===== config.mk =====
export PLATFORM = asap7
export DESIGN_NAME = mem_copy
export DESIGN_NICKNAME = d
export VERILOG_FILES = /design/src/rtl/mem_copy.sv
export SDC_FILE = /design/constraint.sdc
export NUM_CORES = 1
export LEC_CHECK = 0
export BUFFER_PORTS_ARGS = -buffer_cell BUFx2_ASAP7_75t_R
export CORE_MARGIN = 1.2
export CORE_UTILIZATION = 56
export CORNER = BC
export DETAILED_ROUTE_END_ITERATION = 10
export PLACE_DENSITY = 0.78
export SLEW_MARGIN = 10
export SYNTH_ARGS = -nofsm -noshare
export SYNTH_HDL_FRONTEND = slang
export SYNTH_SLANG_ARGS = --single-unit

===== constraint.sdc =====
# times in ps, capacitances in fF
create_clock -name clk -period 360 [get_ports clk]
set_input_delay 54 -clock clk [delete_from_list [all_inputs] [get_ports clk]]
set_output_delay 54 -clock clk [all_outputs]
set_load 2 [all_outputs]

===== src/rtl/mem_copy.sv =====
// Byte-wide forward memory copy engine: one read and one write per cycle,
// refusing any copy whose destination window would touch the status/bank register.
module mem_copy #(
  parameter int unsigned ADDR_W = 8,
  parameter int unsigned DATA_W = 8
) (
  input  logic              clk,
  input  logic              reset,
  input  logic              start,
  input  logic [ADDR_W-1:0] src_addr,
  input  logic [ADDR_W-1:0] dst_addr,
  input  logic [ADDR_W-1:0] length,
  output logic              busy,
  output logic              done,
  output logic              err,
  output logic [ADDR_W-1:0] readaddr,
  input  logic [DATA_W-1:0] readdata,
  output logic [ADDR_W-1:0] writeaddr,
  output logic [DATA_W-1:0] writedata,
  output logic              write_en
);

  typedef enum logic [1:0] {
    IDLE   = 2'd0,
    FIRST  = 2'd1,
    COPY   = 2'd2,
    FINISH = 2'd3
  } state_t;

  localparam logic [ADDR_W-1:0] PROT_ADDR = ADDR_W'(1);

  state_t            state;
  state_t            state_nxt;
  logic [ADDR_W-1:0] src_q;
  logic [ADDR_W-1:0] dst_q;
  logic [ADDR_W-1:0] len_q;
  logic [ADDR_W-1:0] cnt_q;
  logic              err_q;
  logic              zdone_q;
  logic              accept_c;
  logic              hits_prot_c;
  logic              last_c;

  // Protected address lies in the window iff its wrapped offset from dst is below length.
  always_comb begin
    hits_prot_c = ADDR_W'(PROT_ADDR - dst_addr) < length;
    accept_c    = (state == IDLE) && start;
    last_c      = cnt_q == ADDR_W'(len_q - ADDR_W'(1));
  end

  // State register
  always_ff @(posedge clk or posedge reset) begin
    if (reset) begin
      state <= IDLE;
    end else begin
      state <= state_nxt;
    end
  end

  // Next-state logic
  always_comb begin
    state_nxt = state;
    unique case (state)
      IDLE: begin
        if (start && (length != '0) && !hits_prot_c) begin
          state_nxt = FIRST;
        end
      end
      FIRST:  state_nxt = COPY;
      COPY: begin
        if (last_c) begin
          state_nxt = FINISH;
        end
      end
      FINISH: state_nxt = IDLE;
      default: state_nxt = IDLE;
    endcase
  end

  // Captured parameters, byte counter and the IDLE-side status pulses
  always_ff @(posedge clk or posedge reset) begin
    if (reset) begin
      src_q   <= '0;
      dst_q   <= '0;
      len_q   <= '0;
      cnt_q   <= '0;
      err_q   <= 1'b0;
      zdone_q <= 1'b0;
    end else begin
      err_q   <= accept_c && hits_prot_c;
      zdone_q <= accept_c && (length == '0);
      if (accept_c) begin
        src_q <= src_addr;
        dst_q <= dst_addr;
        len_q <= length;
      end
      if (state == COPY) begin
        cnt_q <= cnt_q + ADDR_W'(1);
      end else begin
        cnt_q <= '0;
      end
    end
  end

  // Output decode; read runs one address ahead of write so data arrives just in time
  always_comb begin
    busy      = 1'b0;
    done      = zdone_q;
    err       = err_q;
    readaddr  = '0;
    writeaddr = '0;
    writedata = '0;
    write_en  = 1'b0;
    unique case (state)
      IDLE: begin
      end
      FIRST: begin
        busy     = 1'b1;
        readaddr = src_q;
      end
      COPY: begin
        busy      = 1'b1;
        readaddr  = src_q + cnt_q + ADDR_W'(1);
        writeaddr = dst_q + cnt_q;
        writedata = readdata;
        write_en  = 1'b1;
      end
      FINISH: begin
        busy = 1'b1;
        done = 1'b1;
      end
      default: begin
      end
    endcase
  end

endmodule


==> results.py, run 1 <==
metrics = {
    "status": {
        "status": "finished clean",
    },
    "power": {
        "ir_drop_v": 0.00425,
        "total_power_uw": 1080,
        "powerDensity_nw_per_um2": 22700,
        "leakagePower_uw": 0.0267,
    },
    "floorplanning": {
        "coreArea_sq_um": 67.8,
        "num_rows": 30,
        "fp.dieW_um": 10.8,
        "start_util_pct": 58.9,
        "die_h_um": 10.8,
        "ios": 63,
        "die_area_sq_um": 118,
    },
    "routing": {
        "ant_nets": 0,
        "wl_per_cell_um": 1.68,
        "wl_um": 725,
        "dr_total_vias": 2777,
        "drc": 0,
        "viasPerCell": 6.44,
        "firstDrtPassIters": 3,
        "drtIter0Drc": 64,
    },
    "sta": {
        "maxSlewViolCount": 0,
        "fin_skew_ps": 3.21,
        "timing.final.crit_period_ps": 350,
        "maxSlewHeadroom_pct": 31.3,
        "rsz0062_at_grt": "no",
        "setup_tns_ps": 0,
        "fmax_mhz": 2860,
        "setup_viol": 0,
        "worst_pin_slew_ps": 220,
        "finalHoldViolCount": 0,
        "finalWorstSetupSlack_ps": 10.3,
        "fin_crit_sh_pct": 97.1,
    },
    "placement": {
        "dp_slack_ps": 36.8,
        "placedCellCount": 419,
        "hpwl_um": 575,
        "portBuffers": 62,
        "gp_congestion": 0.537,
    },
    "clocking": {
        "htreeDepth": 2,
        "clock-root-buffer": "BUFx2",
        "cts_tree": "done",
        "cts_made_buffers": 5,
        "clock_path_buffers": 2,
        "clk_latency_ps": 37,
        "cts_sinks": 36,
        "clkTransAtPathRegs_ps": 23,
    },
    "worst_hold_path": {
        "holdCritPathClass": "input port to flop",
    },
    "synth": {
        "synth_compound_area_share_pct": 18.5,
        "avgSynthCellArea_sq_um": 0.143,
        "synth-xor-area-share_pct": 12.5,
        "seq_area_frac_synth_pct": 34.2,
        "yosys_warnings": 1,
        "synth_top_area_cell": "DFFASRHQNx1",
        "synthAdderAreaFrac_pct": 8.00,
        "synthTopCellsByArea": "DFFASRHQNx1 34%, OA21x2 7.7%, XNOR2x2 7.6%",
        "ys_ff_latch": 36,
        "syn-cell-area_sq_um": 39.9,
        "synth_top_area_share_pct": 34.2,
        "synth_simple_gate_area_share_pct": 21.1,
        "synth_cell_types": 34,
        "synth_comb_area_leader": "simple AND/OR/NAND/NOR gates",
        "synthesis.instances": 279,
    },
    "global_routing": {
        "grt_pass1_vias": 2702,
        "grt_pass1_wl_um": 1190,
        "grt_overflow": 0,
        "grtUsageTotal_pct": 7.46,
        "grt_max_degree": 41,
    },
    "worst_setup_path": {
        "end_kind": "primary output",
        "startpoint_type": "flop",
        "arrival_ps": 296,
        "crit_type": "flop to primary output",
        "crit_path_max_fanout": 4,
        "crit_required_ps": 306,
    },
    "cells_and_area": {
        "layout.nets": 412,
        "n_antenna_cell": 0,
        "syn_to_final_growth_pct": 19.1,
        "final-instance-count-excl-fill": 431,
        "layout-drive-gt1-share_pct": 48.5,
    },
    "flow_run": {
        "maxCapViolCount": 0,
    },
}
[logic make-up after synthesis]
logic type      after synthesis
simple gates                 93
buf+inv                      35
other cells                   1
compound gates               62
xor+xnor                     31
fa+ha+maj                    21
flops                        36
[timing repair]
item	CTS	global route
resized for setup	0	1
setup buffers	1	4
endpoints found under the setup margin	2	3
pin swaps	0	7
hold buffers	0	0
[sequential cells by signal (all words and copies together) (netlist names)]
| register | cells |
|---|---|
| dst_q | 8 |
| err | 1 |
| zdone_q | 1 |
| len_q | 8 |
| cnt_q | 8 |
| state | 2 |
| src_q | 8 |
[cells in the mapped netlist]
cell type    count
OR4x1            3
MAJx2           15
OR3x1           13
BUFx2           17
OAI21x1          3
NOR3x1           2
AND3x1          20
TIEHIx1          1
BUFx6f           2
AND5x1           1
AO221x1          2
AOI22x1          1
AO31x2           1
AO21x1           4
AO32x1           1
NAND2x1         28
XOR2x2          11
OR2x2            8
AO22x2           1
XNOR2x2         19
OAI22x1          8
XNOR2x1          1
OA31x2           2
OA211x2          4
OR4x2            1
OR3x4            1
AND2x2          10
FAx1             6
OA22x2           1
INVx1           16
AOI21x1          4
OA21x2          30
DFFASRHQNx1     36
NOR2x1           6
[layer usage]
metal,track usage (%),vias up,wire length (um)
M1,-,1082,-
M2,15.1,1520,262
M6,0,0,0
M3,15.8,135,374
M7,0,-,0
M5,2.92,0,34
M4,2.43,40,53
[path summary, 6_finish.rpt]
kind                                 startpoint              endpoint  slack (ps)  cells past startpoint
setup / recovery             cnt_q[0]$_DFF_PP0_          writeaddr[7]          10                     10
hold / removal                      src_addr[6]  src_q[6]$_DFFE_PP0P_          28                      2
setup reg to reg           state[0]$_DFFE_PP0P_  dst_q[6]$_DFFE_PP0P_         104                      3
hold reg to reg            len_q[7]$_DFFE_PP0P_  len_q[7]$_DFFE_PP0P_          51                      2
max in group asynchronous                 reset     zdone_q$_DFF_PP0_         256                      2
min in group asynchronous                 reset  src_q[7]$_DFFE_PP0P_          69                      2
[power breakdown]
part	switching, uW	internal, uW
Sequential	86.7	229
Combinational	287	385
Clock	47.6	43.6
Total	421	659
[through the flow]
stage / cell area (sq um) / hold WS (ps) / util, %
global route: 47.5 / 25.7 / 70.1
detailed placement: 46.3 / 50.4 / 68.4
CTS: 47.2 / 27.6 / 69.5
floorplan: 41.4 / 48.2 / -
finish: 47.5 / 28.1 / 70.1
global placement: 46.3 / 49.7 / 68.4
[worst max-delay path, cell delays in order (launching register included)]
cell and delay, ps:
DFFASRHQNx1 54, OR2x2 24, FAx1 23, FAx1 22, MAJx2 26, MAJx2 22
MAJx2 21, MAJx2 20, XNOR2x2 20, AND2x2 14, BUFx3 13
[area by class of cell]
class                      count  area (sq um)
multi-input combinational    207          24.0
fill                         387          20.3
sequential                    36          13.6
timing repair buffer          69          5.15
tap                           60          1.75
tie                           36          1.57
clock buffer                   7         0.714
inverter                      16         0.700
[layout by cell type, fill, tap and decap left out, drive strengths merged, types with 3 or more instances in the layout]
master	Yosys	layout
OR4	4	4
OR2	8	8
OAI22	8	8
NOR2	6	6
OA21	30	30
OA211	4	4
AND2	10	10
FA	6	6
MAJ	15	15
TIEHI	1	36
AND3	20	20
INV	16	16
XOR2	11	11
BUF	19	76
NAND2	28	28
AO21	4	4
OR3	14	14
XNOR2	20	20
OAI21	3	3
DFFASRHQN	36	36
AOI21	4	4
Power figures use the tool's default switching activity.
==> inputs of run 2 (changes only) <==
--- a/config.mk
+++ b/config.mk
@@ -7,10 +7,10 @@
 export LEC_CHECK = 0
 export BUFFER_PORTS_ARGS = -buffer_cell BUFx2_ASAP7_75t_R
 export CORE_MARGIN = 1.2
-export CORE_UTILIZATION = 56
+export CORE_UTILIZATION = 51
 export CORNER = BC
 export DETAILED_ROUTE_END_ITERATION = 10
-export PLACE_DENSITY = 0.78
+export PLACE_DENSITY = 0.75
 export SLEW_MARGIN = 10
 export SYNTH_ARGS = -nofsm -noshare
 export SYNTH_HDL_FRONTEND = slang
==> constraint.sdc (replaced) <==
# times in ps, capacitances in fF
create_clock -name clk -period 290 [get_ports clk]
set_input_delay 43.5 -clock clk [delete_from_list [all_inputs] [get_ports clk]]
set_output_delay 43.5 -clock clk [all_outputs]
set_load 2 [all_outputs]
==> results.py, run 2 (synthesis results as in run 1) <==
metrics = {
    "status": {
        "status": "finished with violations",
        "violations": "negative setup slack",
    },
    "cells_and_area": {
        "fin_area_sq_um": 48.5,
        "mostFrequentLayoutCells": "59 x BUFx2, 36 x DFFASRHQNx1, 36 x TIEHIx1",
        "fin_util_pct": 63.8,
        "syn_to_final_growth_pct": 21.5,
        "fillers": 438,
        "seqCellArea_sq_um": 13.6,
        "layout-drive-gt1-share_pct": 49.7,
        "layout.nets": 420,
        "n_antenna_cell": 0,
        "layout_commonest_cell": "BUFx2",
        "multi_input_area_sq_um": 24.0,
    },
    "routing": {
        "m4_length_um": 65,
        "dr_total_vias": 2882,
        "drc": 0,
        "wl_m3_um": 369,
        "ant_nets": 0,
        "viasPerCell": 6.49,
        "wl_um": 753,
        "wl_per_cell_um": 1.70,
        "drtIter0Drc": 71,
        "drt-m2-wl_um": 275,
        "firstDrtPassIters": 2,
    },
    "power": {
        "leakagePower_uw": 0.0278,
        "switching_share_pct": 38.8,
        "clkPwrFrac_pct": 7.8,
        "power_frac_comb_pct": 64.1,
        "powerDensity_nw_per_um2": 28200,
        "pwr-share-seq_pct": 28.1,
        "ir_drop_v": 0.00733,
        "p_switching_uw": 530,
        "total_power_uw": 1370,
        "internal_power_uw": 837,
    },
    "floorplanning": {
        "coreArea_sq_um": 76.0,
        "start_util_pct": 52.5,
        "fp.dieW_um": 11.2,
        "die_area_sq_um": 126,
        "die_h_um": 11.2,
        "num_rows": 32,
        "ios": 63,
    },
    "clocking": {
        "clock_path_buffers": 2,
        "htreeDepth": 2,
        "cts_hold_buffers": 0,
        "cts_tree": "done",
        "clkTransAtPathRegs_ps": 25,
        "clk_latency_ps": 38,
        "cts_sinks": 36,
        "clock-root-buffer": "BUFx2",
        "cts_made_buffers": 5,
    },
    "sta": {
        "timing.final.crit_period_ps": 337,
        "fin_crit_sh_pct": 116,
        "finalHoldViolCount": 0,
        "fin_skew_ps": 3.66,
        "fmax_mhz": 2970,
        "maxSlewHeadroom_pct": 73.2,
        "setup_viol": 8,
        "rsz0062_at_grt": "yes",
        "worst_pin_slew_ps": 85.8,
        "finalWorstSetupSlack_ps": -47.1,
        "maxSlewViolCount": 0,
        "worst_hold_slack_ps": 16.6,
    },
    "worst_setup_path": {
        "startpoint_type": "flop",
        "crit_path_start": "cnt_q[0]$_DFF_PP0_",
        "r2r-start": "state[1]$_DFFE_PP0P_",
        "rr_worst_depth": 6,
        "crit_type": "flop to primary output",
        "end_kind": "primary output",
        "crit_end": "writeaddr[7]",
        "rrSetupSlack_ps": 52,
        "arrival_ps": 294,
        "r2r-end": "state[0]$_DFFE_PP0P_",
        "crit_required_ps": 247,
        "crit_path_max_fanout": 4,
    },
    "flow_run": {
        "maxCapViolCount": 0,
    },
    "global_routing": {
        "grt_max_degree": 37,
        "grt_pass1_vias": 2740,
        "grt_pass1_wl_um": 1250,
        "grtUsageTotal_pct": 7.52,
        "grt_overflow": 0,
    },
    "placement": {
        "portBuffers": 62,
        "gp_congestion": 0.539,
        "hpwl_um": 605,
        "placed_area_sq_um": 47.6,
    },
    "worst_hold_path": {
        "holdCritPathClass": "input port to flop",
        "hold_start": "src_addr[1]",
    },
}
run 2: timing repair:
action | 4_1_cts | 5_1_grt
setup buffers | 1 | 0
endpoints found under the setup margin | 10 | 10
pin swaps | 15 | 8
gates cloned | 0 | 0
resized for setup | 9 | 1
run 2: critical path: stages (launching register included):
cell,delay [ps]
DFFASRHQNx1,52
OR2x2,23
FAx1,22
FAx1,22
MAJx2,26
MAJx2,22
MAJx2,21
MAJx2,20
XNOR2x2,20
AND2x2,14
BUFx3,13
run 2: layout make-up:
cell class | instances | area share [%]
Tie cell | 36 | 3.25
Multi-Input combinational cell | 207 | 49.5
Timing Repair Buffer | 77 | 12.4
Inverter | 16 | 1.44
Sequential cell | 36 | 28.1
Tap cell | 64 | 3.85
Clock buffer | 8 | 1.41
run 2: worst min-delay path by stage:
stage / end / slack, ps / depth (start not counted)
after global routing: src_q[1]$_DFFE_PP0P_ / 14 / 2
after detailed placement: len_q[7]$_DFFE_PP0P_ / 50 / 2
after global placement: len_q[7]$_DFFE_PP0P_ / 50 / 2
after CTS: src_q[4]$_DFFE_PP0P_ / 16 / 2
after floorplan: len_q[7]$_DFFE_PP0P_ / 48 / 2
final: src_q[1]$_DFFE_PP0P_ / 17 / 2
run 2: power groups by stage:
stage / sequential [uW] / combinational, uW / clock, uW
after floorplan: 373 / 707 / 0
after global placement: 387 / 852 / 0
after detailed placement: 389 / 861 / 0
after CTS: 384 / 880 / 108
after global routing: 390 / 914 / 114
final: 384 / 876 / 107
run 2: metrics by stage:
stage               setup TNS (ps)  instances  setup slack (ps)
finish                        -274        444             -47.1
global route                  -368        444             -54.9
CTS                           -288        444             -48.9
detailed placement           -17.8        435             -7.93
global placement             -12.6        435             -6.72
floorplan                        0        314             0.916
run 2: per-layer routing:
| layer | global-route usage (%) | share of wire [%] | vias up |
|---|---|---|---|
| M3 | 15.0 | 49 | 151 |
| M7 | 0 | 0 | - |
| M6 | 0 | 0 | 0 |
| M5 | 2.66 | 5.6 | 0 |
| M4 | 2.67 | 8.6 | 45 |
| M2 | 16.4 | 37 | 1587 |
| M1 | - | - | 1099 |
==> inputs of run 3 (changes only) <==
==> constraint.sdc (replaced) <==
# times in ps, capacitances in fF
create_clock -name clk -period 290 [get_ports clk]
set_input_delay 29 -clock clk [delete_from_list [all_inputs] [get_ports clk]]
set_output_delay 29 -clock clk [all_outputs]
set_load 2 [all_outputs]
==> results.py, run 3 (synthesis results as in run 1) <==
metrics = {
    "worst_setup_path": {
        "cp_common_cell": "MAJx2",
        "path_buf_inv": 1,
        "r2r-start": "cnt_q[0]$_DFF_PP0_",
        "rrSetupSlack_ps": 54,
        "r2r-end": "cnt_q[7]$_DFF_PP0_",
        "path_cells": "OR2x2 > FAx1 > FAx1 > MAJx2 > MAJx2 > MAJx2 > MAJx2 > XNOR2x2 > AND2x2 > BUFx3",
        "crit_path_max_fanout": 3,
        "crit_type": "flop to primary output",
        "end_kind": "primary output",
        "critPathSlowestCell": "DFFASRHQNx1",
        "cp_top_family": "adder cells",
        "startpoint_type": "flop",
        "arrival_ps": 290,
        "cp_num_cells": 10,
        "rr_worst_depth": 8,
        "cpPeakStageDelay_ps": 49,
        "crit_end": "writeaddr[7]",
        "crit_required_ps": 261,
        "crit_path_start": "cnt_q[0]$_DFF_PP0_",
    },
    "global_routing": {
        "grt_pass1_vias": 2732,
        "grt_overflow": 0,
        "grt_max_degree": 41,
        "grt_pass1_wl_um": 1230,
        "grtUsageTotal_pct": 7.41,
    },
    "status": {
        "violations": "negative setup slack",
        "status": "finished with violations",
    },
    "sta": {
        "worst_hold_slack_ps": 3.25,
        "setup_viol": 7,
        "finalHoldViolCount": 0,
        "fin_skew_ps": 3.39,
        "timing.final.crit_period_ps": 319,
        "maxSlewHeadroom_pct": 54.9,
        "worst_pin_slew_ps": 144,
        "rsz0062_at_grt": "yes",
        "fin_crit_sh_pct": 110,
        "maxSlewViolCount": 0,
        "fmax_mhz": 3140,
        "finalWorstSetupSlack_ps": -28.8,
    },
    "cells_and_area": {
        "syn_to_final_growth_pct": 21.0,
        "layout.nets": 419,
        "fillers": 424,
        "layout_commonest_cell": "BUFx2",
        "n_antenna_cell": 0,
        "layout-drive-gt1-share_pct": 49.6,
        "fin_util_pct": 63.5,
        "mostFrequentLayoutCells": "63 x BUFx2, 36 x DFFASRHQNx1, 36 x TIEHIx1",
    },
    "routing": {
        "viasPerCell": 6.44,
        "drtIter0Drc": 64,
        "dr_total_vias": 2853,
        "ant_nets": 0,
        "wl_um": 747,
        "wl_per_cell_um": 1.69,
        "drc": 0,
        "firstDrtPassIters": 3,
    },
    "floorplanning": {
        "die_area_sq_um": 126,
        "ios": 63,
        "start_util_pct": 52.5,
        "fp.dieW_um": 11.2,
        "die_h_um": 11.2,
        "num_rows": 32,
        "coreArea_sq_um": 76.0,
    },
    "clocking": {
        "clock_path_buffers": 2,
        "clkTransAtPathRegs_ps": 24,
        "cts_tree": "done",
        "htreeDepth": 2,
        "cts_made_buffers": 5,
        "clk_latency_ps": 38,
        "cts_sinks": 36,
        "clock-root-buffer": "BUFx2",
    },
    "power": {
        "ir_drop_v": 0.00637,
        "powerDensity_nw_per_um2": 28100,
        "leakagePower_uw": 0.0274,
        "total_power_uw": 1360,
    },
    "placement": {
        "hpwl_um": 604,
        "dp_slack_ps": 4.71,
        "portBuffers": 62,
        "gp_congestion": 0.539,
    },
    "worst_hold_path": {
        "holdCritPathClass": "input port to flop",
        "hold_depth": 2,
    },
    "flow_run": {
        "maxCapViolCount": 0,
    },
}
run 3: worst register-to-register path, stage by stage (launching register included):
cell	delay [ps]
DFFASRHQNx1	49
BUFx3	18
BUFx3	18
OR3x1	29
OR2x2	23
OR3x1	27
OR2x2	21
XOR2x2	24
AND2x2	14
run 3: cell type report:
cell class	count	area (sq um)	share of cell area (%)
Multi-Input combinational cell	207	24.0	49.7
Tap cell	64	1.87	3.86
Inverter	16	0.700	1.45
Timing Repair Buffer	76	5.83	12.1
Clock buffer	8	0.685	1.42
Sequential cell	36	13.6	28.3
Tie cell	36	1.57	3.26
run 3: layer usage:
layer | global-route usage, % | up-vias | wire [um]
M5 | 2.63 | 0 | 41
M4 | 2.38 | 38 | 65
M6 | 0 | 0 | 0
M7 | 0 | - | 0
M3 | 15.1 | 151 | 368
M1 | - | 1096 | -
M2 | 16.1 | 1568 | 271
run 3: repair_timing:
action / CTS / global route
resized for setup: 7 / 0
endpoints found under the setup margin: 7 / 7
pin swaps: 14 / 5
setup buffers: 3 / 0
hold buffers: 1 / 0
endpoints found under the hold margin: 7 / 0
run 3: how the worst min path moves through the flow:
stage / start / slack (ps) / end
after floorplan: src_addr[5] / 34 / src_q[5]$_DFFE_PP0P_
after global placement: reset / 39 / src_q[7]$_DFFE_PP0P_
after detailed placement: reset / 39 / src_q[7]$_DFFE_PP0P_
after CTS: src_addr[6] / 2 / src_q[6]$_DFFE_PP0P_
after global routing: src_addr[4] / 0.5 / src_q[4]$_DFFE_PP0P_
final: src_addr[1] / 3 / src_q[1]$_DFFE_PP0P_
run 3: stage by stage:
stage	TNS (ps)	std cells	area (sq um)
2_1_floorplan	0	314	41.4
3_3_place_gp	0	431	47.2
3_5_place_dp	0	431	47.2
4_1_cts	-145	443	48.3
5_1_grt	-198	443	48.3
6_report	-128	443	48.3
run 3: power breakdown:
part	switching (uW)	leakage (uW)	internal [uW]
logic	370	0.0228	499
registers	99.6	0.00419	284
clock network	59.4	0.000457	47.4
total	529	0.0274	830
